$ cat config.mk
export PLATFORM = ihp-sg13g2
export DESIGN_NAME = shift_add_multiplier
export DESIGN_NICKNAME = d
export VERILOG_FILES = /design/src/rtl/shift_add_multiplier.sv
export SDC_FILE = /design/constraint.sdc
export NUM_CORES = 1
export LEC_CHECK = 0
export BUFFER_PORTS_ARGS = -buffer_cell sg13g2_buf_2
export CAP_MARGIN = 5
export CORE_MARGIN = 30
export CORE_UTILIZATION = 45
export DETAILED_ROUTE_END_ITERATION = 7
export PLACE_DENSITY_LB_ADDON = 0.15
export SLEW_MARGIN = 15
export SYNTH_ARGS = -nofsm -noshare
export SYNTH_HDL_FRONTEND = slang
export SYNTH_SLANG_ARGS = --single-unit
$ cat constraint.sdc
create_clock -name clk -period 1.47 [get_ports clk]
set_input_delay 0.147 -clock clk [delete_from_list [all_inputs] [get_ports clk]]
set_output_delay 0.147 -clock clk [all_outputs]
set_load 0.05 [all_outputs]
$ cat src/rtl/shift_add_multiplier.sv
// Sequential unsigned shift-and-add multiplier.
// Sits between the X/Y serial-to-parallel stages and the output serializer.
// A rising edge of (fx & fy) captures both operands. W add/shift iterations
// then build the 2W-bit product, which is presented with fp until ready drops.
module shift_add_multiplier #(
  parameter int W = 12
) (
  input  logic             clk,
  input  logic             reset,
  input  logic [W-1:0]     x_parallel,
  input  logic             fx,
  input  logic [W-1:0]     y_parallel,
  input  logic             fy,
  output logic [2*W-1:0]   product,
  output logic             busy,
  output logic             fp
);

  // The extra bit keeps the counter from wrapping at W for any width.
  localparam int CW = $clog2(W) + 1;

  typedef enum logic [1:0] {
    IDLE = 2'b00,
    MULT = 2'b01,
    DONE = 2'b10
  } state_t;

  state_t          state;
  state_t          state_next;

  logic            ready;
  logic            ready_q;
  logic            start;

  logic [W-1:0]    mcand;
  logic [W-1:0]    mplier;
  logic [W-1:0]    acc;
  logic [CW-1:0]   count;

  logic [W:0]      sum;
  logic [2*W-1:0]  shifted;
  logic            last_iter;

  // A new operation is launched only on a rise of the combined operand-valid level.
  assign ready     = fx & fy;
  assign start     = ready & ~ready_q;

  // Add the multiplicand when the current multiplier LSB is set, then shift
  // the whole {acc, mplier} pair right; the add carry becomes the new acc MSB.
  assign sum       = {1'b0, acc} + (mplier[0] ? {1'b0, mcand} : '0);
  assign shifted   = {sum, mplier[W-1:1]};
  assign last_iter = (count == CW'(W - 1));

  // State register with asynchronous reset back to IDLE.
  always_ff @(posedge clk or posedge reset) begin
    if (reset) begin
      state <= IDLE;
    end else begin
      state <= state_next;
    end
  end

  // Next-state logic: launch on start, finish after W iterations, leave DONE when ready falls.
  always_comb begin
    state_next = state;
    case (state)
      IDLE: begin
        if (start) begin
          state_next = MULT;
        end
      end
      MULT: begin
        if (last_iter) begin
          state_next = DONE;
        end
      end
      DONE: begin
        if (!ready) begin
          state_next = IDLE;
        end
      end
      default: begin
        state_next = IDLE;
      end
    endcase
  end

  // Status outputs decode directly from the registered state.
  always_comb begin
    busy = 1'b0;
    fp   = 1'b0;
    case (state)
      MULT:    busy = 1'b1;
      DONE:    fp   = 1'b1;
      default: begin
        busy = 1'b0;
        fp   = 1'b0;
      end
    endcase
  end

  // Datapath: operand capture, iteration, product update and the ready history bit.
  always_ff @(posedge clk or posedge reset) begin
    if (reset) begin
      ready_q <= 1'b0;
      mcand   <= '0;
      mplier  <= '0;
      acc     <= '0;
      count   <= '0;
      product <= '0;
    end else begin
      ready_q <= ready;
      case (state)
        IDLE: begin
          if (start) begin
            mcand  <= x_parallel;
            mplier <= y_parallel;
            acc    <= '0;
            count  <= '0;
          end
        end
        MULT: begin
          acc    <= shifted[2*W-1:W];
          mplier <= shifted[W-1:0];
          count  <= count + 1'b1;
          if (last_iter) begin
            product <= shifted;
          end
        end
        default: begin
        end
      endcase
    end
  end

endmodule

==> summary.log, run 1 <==
INFO  logic_synthesis postSynthAreaPerCell=16.5um2
INFO  critical_path  r2r_setup_slack=-150ps
INFO  floorplan      tap_cells=0
INFO  critical_path  cpMaxStageDelayCell=mux2_2
INFO  critical_path  setup.worst_path.end_class=register
INFO  hold_path      holdPathStages=3
INFO  routing        drtAntennaViolNets=0
INFO  place          gp_routability_congestion=0.501
INFO  critical_path  max_fo_critical_path=4
INFO  clock_network  clk-insertion-delay-late=330ps
INFO  flow_run       maxCapViolations=0
INFO  hold_path      min-delay-path-class=in -> reg
INFO  grt            total_gr_overflow=0
INFO  clock_network  cts_inserted_buffers=17
INFO  floorplan      chipWidth=179um
INFO  routing        drt_first_pass_iters=4
INFO  critical_path  critical_path.startpoint_type=register
INFO  final_layout   syn_to_final_growth=27.7%
INFO  routing        avgRoutedWirePerCell=23.6um
INFO  outcome        violated_checks=max-fanout violations, negative setup slack
INFO  timing         final_period_minus_worst_setup_slack=1620ps
INFO  timing         max_fanout_violation_count=1
INFO  timing         maxSlewHeadroom=0.855
INFO  logic_synthesis synthesis.yosys.warnings=1
INFO  pwr            power=8.72mW
INFO  place          post-dp-hpwl=10.1mm
INFO  critical_path  setup.worst_path.start=mcand[1]
INFO  critical_path  reg2reg_from=mcand[1]
INFO  routing        metal2_length=6.28mm
INFO  floorplan      initial_utilization=0.458
INFO  clock_network  clk_pin_slew_worst_paths=30ps
INFO  grt            largest_net_degree_at_the_start_of_global_routing=17
INFO  pwr            worst_ir_drop_vdd=10.0mV
INFO  final_layout   n_fill_cell=773
INFO  hold_path      worst_hold_path.endpoint=mplier[10]
INFO  grt            vias_in_the_first_global_route=3,283
INFO  routing        detailroute.wirelength.metal4=326um
INFO  routing        drt_first_iter_violations=131
INFO  pwr            power.density=1080nW/um2
INFO  timing         worst_case_setup_margin_in_the_final_layout=-153ps
INFO  pwr            sequentialPowerShare=0.459
INFO  timing         finalSetupViolations=9
INFO  hold_path      worst_hold_startpoint=y_parallel[10]
INFO  timing         rsz0062_at_grt=yes
INFO  logic_synthesis synth_sequential_area_ratio=0.526
INFO  critical_path  r2r_end=product[22]
INFO  floorplan      die_area=31,900um2
INFO  pwr            swShare=0.330
INFO  final_layout   final_net_count=569
INFO  floorplan      row_count=31
INFO  floorplan      io_pins=54
INFO  final_layout   mostFrequentLayoutCells=70 x buf_2, 70 x buf_1, 63 x dfrbpq_1
INFO  place          place_worst_setup_slack=-96.4ps
INFO  pwr            leakagePower=405nW
INFO  critical_path  critical-path-max-stage-delay=220ps
INFO  critical_path  timing.setup.critical_path_class=reg -> reg
INFO  pwr            combinationalPowerShare=0.381
INFO  critical_path  timing.critical_path.cells=or2_1, a221oi_1, buf_2, buf_1, o21ai_1, and4_1, and4_1, buf_1, nor2_2, mux2_2, and3_1, or3_1
INFO  timing         timing.clock.skew=4.52ps
INFO  timing         period_share=1.10
INFO  floorplan      die_h=179um
INFO  critical_path  arrival=1840ps
INFO  logic_synthesis syn_area=6330um2
INFO  final_layout   insertedDiodeCount=0
INFO  routing        metal3_wirelength=6.42mm
INFO  timing         slew_violations=0
INFO  place          numPortBuffers=53
INFO  timing         fmax=616MHz
INFO  logic_synthesis syn_inst=384
INFO  clock_network  h_tree_depth_reported_by_cts=4
INFO  grt            grt_total_usage=0.0571
INFO  final_layout   final_layout_size_suffix_gt1_frac=0.187
INFO  critical_path  ff2ff_path_depth=12
INFO  timing         transition_time_at_the_pin_with_the_least_slew_margin=362ps
INFO  clock_network  clock_sink_count=68
INFO  pwr            internal_power=5.84mW
INFO  grt            first_pass_grt_wire_length=20.6mm
INFO  clock_network  number_of_buffers_between_clock_root_and_the_deepest_sink=2
INFO  logic_synthesis yosys_register_bits=68
INFO  routing        routed_wl=13.0mm
INFO  logic_synthesis synth.distinct_cells=29
INFO  timing         timing_hold_violations_final=0
INFO  pwr            clock_share_of_power=0.159
INFO  routing        route.detailed.vias_per_inst=5.76
INFO  timing         setup_tns=-761ps
INFO  clock_network  cts.root.buffer_cell=buf_4
INFO  routing        num_vias=3,173
INFO  grt            antenna_found_initial=0
INFO  clock_network  cts_tree=done
INFO  routing        drt_drc_violations_left=0
INFO  outcome        outcome=finished, violations left
INFO  critical_path  wp_data_required=1690ps
INFO  logic_synthesis synthesis.nets=412
INFO  floorplan      floorplan.core_area=13,800um2
INFO  pwr            power_switching=2.88mW
==> timing repair <==
item,4_1_cts,5_1_grt
hold buffers,14,1
setup buffers,3,10
gates resized for setup,4,12
setup endpoints to repair,6,15
hold endpoints to repair,13,1
pin swaps,15,24
cloned,0,0
==> how the worst max path moves through the flow <==
stage                       end  slack, ps  depth (start not counted)
finish              product[22]       -150                         12
global route        product[22]       -260                         12
CTS                 product[22]        -50                         10
detailed placement  product[22]       -100                          9
global placement    product[22]        -30                         10
floorplan           product[22]         10                          9
==> logic make-up after synthesis <==
| group | share of synthesized area |
|---|---|
| AOI/OAI and AO/OA | 0.137 |
| xor gates and xnor gates | 0.0458 |
| buffers and inverters | 0.0344 |
| DFF | 0.526 |
| muxes | 0.0547 |
| and+or+nand+nor | 0.202 |
==> Yosys cell counts, drive strengths merged <==
master | n | share of area
a21o | 2 | 0.0040
a21oi | 20 | 0.029
a221oi | 4 | 0.0092
a22oi | 6 | 0.010
and2 | 18 | 0.026
and3 | 3 | 0.0060
and4 | 3 | 0.0069
buf | 17 | 0.020
dfrbpq | 68 | 0.53
inv | 17 | 0.015
mux2 | 19 | 0.055
nand2 | 62 | 0.072
nand2b | 2 | 0.0029
nand3 | 16 | 0.023
nand3b | 2 | 0.0040
nand4 | 4 | 0.0069
nor2 | 26 | 0.030
nor3 | 5 | 0.0072
nor4 | 2 | 0.0034
o21ai | 59 | 0.085
or2 | 7 | 0.010
or3 | 2 | 0.0040
xnor2 | 14 | 0.032
xor2 | 6 | 0.014
==> per-stage QoR <==
| stage | hold slack (ps) | cell area (um2) | utilization | cells |
|---|---|---|---|---|
| 2_1_floorplan | 243 | 6330 | - | 384 |
| 3_3_place_gp | 272 | 7260 | 0.525 | 496 |
| 3_5_place_dp | 275 | 7260 | 0.525 | 496 |
| 4_1_cts | 9.57 | 7970 | 0.576 | 541 |
| 5_1_grt | 18.7 | 8090 | 0.584 | 551 |
| 6_report | 24.7 | 8090 | 0.584 | 551 |
==> per-layer routing <==
metal / vias to the layer above / share of wire / GRT usage
Metal1: 1693 / - / -
Metal2: 1425 / 0.48 / 0.132
Metal3: 55 / 0.49 / 0.0994
Metal4: 0 / 0.025 / 0.000706
Metal5: - / 0 / 0
==> state kept, by name, summed over array words and instances (netlist names) <==
register and count:
product 24, acc 12, mcand 12, mplier 12, count 5, state 2, ready_q 1
==> power groups by stage <==
stage | clock (mW) | combinational (mW) | sequential [mW]
5_1_grt | 1.49 | 3.70 | 4.08
4_1_cts | 1.42 | 3.23 | 4.00
6_report | 1.39 | 3.32 | 4.00
3_3_place_gp | 0 | 3.13 | 4.00
3_5_place_dp | 0 | 3.17 | 4.02
2_1_floorplan | 0 | 1.80 | 4.33
==> area by class of cell <==
cell class | count | area [um2] | area share
multi-input cells | 282 | 2810 | 0.347
repair buffers | 155 | 1390 | 0.172
inverters | 17 | 94.3 | 0.0117
flip-flops and latches | 68 | 3340 | 0.413
clock buffers | 17 | 392 | 0.0485
clock inverters | 12 | 65.3 | 0.00808
==> critical path: cells and delay by family, from the launching register on <==
| family | cells | cell delay (ps) |
|---|---|---|
| mux | 1 | 220 |
| compound gates | 2 | 210 |
| simple gates | 6 | 600 |
| buf+inv | 3 | 280 |
| flops | 1 | 190 |
Note: power is estimated with default switching activity, not from simulation.
==> run 2: changes to the inputs <==
--- a/config.mk
+++ b/config.mk
@@ -11,6 +11,7 @@
 export CORE_UTILIZATION = 45
 export DETAILED_ROUTE_END_ITERATION = 7
 export PLACE_DENSITY_LB_ADDON = 0.15
+export REMOVE_ABC_BUFFERS = 1
 export SLEW_MARGIN = 15
 export SYNTH_ARGS = -nofsm -noshare
 export SYNTH_HDL_FRONTEND = slang
==> summary.log, run 2 (synthesis results as in run 1) <==
INFO  outcome        outcome=finished, violations left
INFO  outcome        violated_checks=max-fanout violations, negative setup slack
INFO  clock_network  cts_tree=done
INFO  timing         period_share=1.04
INFO  grt            largest_net_degree_at_the_start_of_global_routing=17
INFO  timing         timing.clock.skew=7.02ps
INFO  critical_path  cpMaxStageDelayCell=and4_1
INFO  grt            antenna_found_initial=0
INFO  pwr            leakagePower=405nW
INFO  final_layout   insertedDiodeCount=0
INFO  final_layout   largest_register_ffs=24
INFO  clock_network  h_tree_depth_reported_by_cts=4
INFO  floorplan      die_area=31,900um2
INFO  routing        routed_wl=13.0mm
INFO  critical_path  cpLargestDelayFamily=simple AND/OR/NAND/NOR gates
INFO  final_layout   leading_cell_type_in_the_layout_fill_and_taps_excluded=buf_1
INFO  hold_path      min-delay-path-class=in -> reg
INFO  timing         final_period_minus_worst_setup_slack=1530ps
INFO  timing         fmax=652MHz
INFO  grt            total_gr_overflow=0
INFO  clock_network  clk_pin_slew_worst_paths=30ps
INFO  timing         slew_violations=0
INFO  critical_path  timing.critical_path.cells=and2_2, a221oi_1, buf_2, o21ai_1, and4_1, and4_1, nor2_2, buf_2, buf_1, nand2_1, nand4_1, a22oi_1
INFO  timing         transition_time_at_the_pin_with_the_least_slew_margin=232ps
INFO  routing        num_vias=3,141
INFO  floorplan      io_pins=54
INFO  critical_path  max_fo_critical_path=4
INFO  place          post-dp-hpwl=10.2mm
INFO  final_layout   n_fill_cell=757
INFO  routing        drtAntennaViolNets=0
INFO  critical_path  setup.worst_path.end_class=register
INFO  critical_path  arrival=1740ps
INFO  final_layout   mostFrequentLayoutCells=78 x buf_1, 63 x dfrbpq_1, 63 x buf_2
INFO  grt            groute.layer.metal3.usage=0.0843
INFO  place          gp_routability_congestion=0.482
INFO  clock_network  clk-insertion-delay-late=330ps
INFO  place          post-place-cells=501
INFO  critical_path  wp_data_required=1680ps
INFO  floorplan      initial_utilization=0.458
INFO  grt            grtUsagemetal4=0
INFO  clock_network  number_of_buffers_between_clock_root_and_the_deepest_sink=2
INFO  flow_run       maxCapViolations=0
INFO  routing        avgRoutedWirePerCell=23.3um
INFO  critical_path  r2r_setup_slack=-60ps
INFO  critical_path  critical-path-max-stage-delay=190ps
INFO  routing        drt_first_pass_iters=4
INFO  place          numPortBuffers=53
INFO  floorplan      tap_cells=0
INFO  grt            vias_in_the_first_global_route=3,231
INFO  timing         worst_case_setup_margin_in_the_final_layout=-64.2ps
INFO  floorplan      die_h=179um
INFO  clock_network  cts.root.buffer_cell=buf_4
INFO  routing        drt_drc_violations_left=0
INFO  clock_network  cts_inserted_buffers=17
INFO  timing         maxSlewHeadroom=0.908
INFO  timing         max_fanout_violation_count=1
INFO  pwr            worst_ir_drop_vdd=9.82mV
INFO  timing         worst_hold_slack=23.2ps
INFO  final_layout   syn_to_final_growth=28.7%
INFO  final_layout   finalNonFillerCells=556
INFO  grt            grt_busiest_layer=Metal2
INFO  final_layout   final_layout_size_suffix_gt1_frac=0.171
INFO  timing         timing_hold_violations_final=0
INFO  timing         rsz0062_at_grt=yes
INFO  critical_path  critPathBufInv=3
INFO  floorplan      floorplan.core_area=13,800um2
INFO  routing        drt_first_iter_violations=144
INFO  floorplan      chipWidth=179um
INFO  grt            grt_total_usage=0.0566
INFO  floorplan      row_count=31
INFO  critical_path  timing.setup.critical_path_class=reg -> reg
INFO  routing        route.detailed.vias_per_inst=5.65
INFO  critical_path  critical_path.startpoint_type=register
INFO  pwr            power.density=1060nW/um2
INFO  final_layout   largest-register=product
INFO  clock_network  clock_sink_count=68
INFO  grt            globalRoutemetal2Util=0.149
INFO  grt            first_pass_grt_wire_length=20.2mm
INFO  final_layout   final_net_count=574
INFO  timing         finalSetupViolations=8
==> run 2: worst paths after layout <==
path	startpoint	cells past startpoint	endpoint
max	mcand[0]	12	acc[11]
max in group asynchronous	reset	4	product[16]
max reg2reg	mcand[0]	12	acc[11]
min	y_parallel[4]	3	mplier[4]
min in group asynchronous	reset	2	mplier[7]
min reg2reg	product[15]	2	product[15]
==> run 2: where the power goes <==
part	switching, mW	internal [mW]	total (mW)
combinational	1.92	1.35	3.27
sequential	0.371	3.63	4.00
clock	0.526	0.844	1.37
total	2.82	5.82	8.64
==> run 2: repair_timing <==
action	CTS	global route
pin swaps	18	14
endpoints found under the hold margin	10	8
endpoints found under the setup margin	8	16
hold buffers	10	9
gates resized for setup	8	5
setup buffers	7	2
==> run 2: stage by stage <==
| stage | TNS, ps | power [mW] | utilization | setup slack (ps) | area [um2] |
|---|---|---|---|---|---|
| floorplan | -29490 | 6.09 | - | -951 | 6210 |
| global placement | -46.6 | 7.13 | 0.527 | -24.6 | 7290 |
| detailed placement | -297 | 7.20 | 0.527 | -92.0 | 7290 |
| CTS | -295 | 8.68 | 0.576 | -63.2 | 7980 |
| global route | -1650 | 9.18 | 0.589 | -165 | 8150 |
| finish | -221 | 8.64 | 0.589 | -64.2 | 8150 |
==> run 2: per-layer routing <==
layer	share of wire	wire, um
Metal2	0.56	7210
Metal4	0.027	352
Metal3	0.42	5390
Metal5	0	0
==> run 2: cell type report <==
class / count / area, um2 / area share
flip-flops and latches: 68 / 3340 / 0.410
multi-input cells: 282 / 2810 / 0.345
repair buffers: 160 / 1450 / 0.178
clock buffers: 17 / 392 / 0.0481
clock inverters: 12 / 65.3 / 0.00802
inverters: 17 / 92.5 / 0.0114
==> run 2: worst register-to-register path, stage delays in order, from the launching register on <==
cell,delay [ps]
dfrbpq_1,180
and2_2,110
a221oi_1,60
buf_2,100
o21ai_1,90
and4_1,190
and4_1,190
nor2_2,70
buf_2,90
buf_1,70
nand2_1,40
nand4_1,130
a22oi_1,100
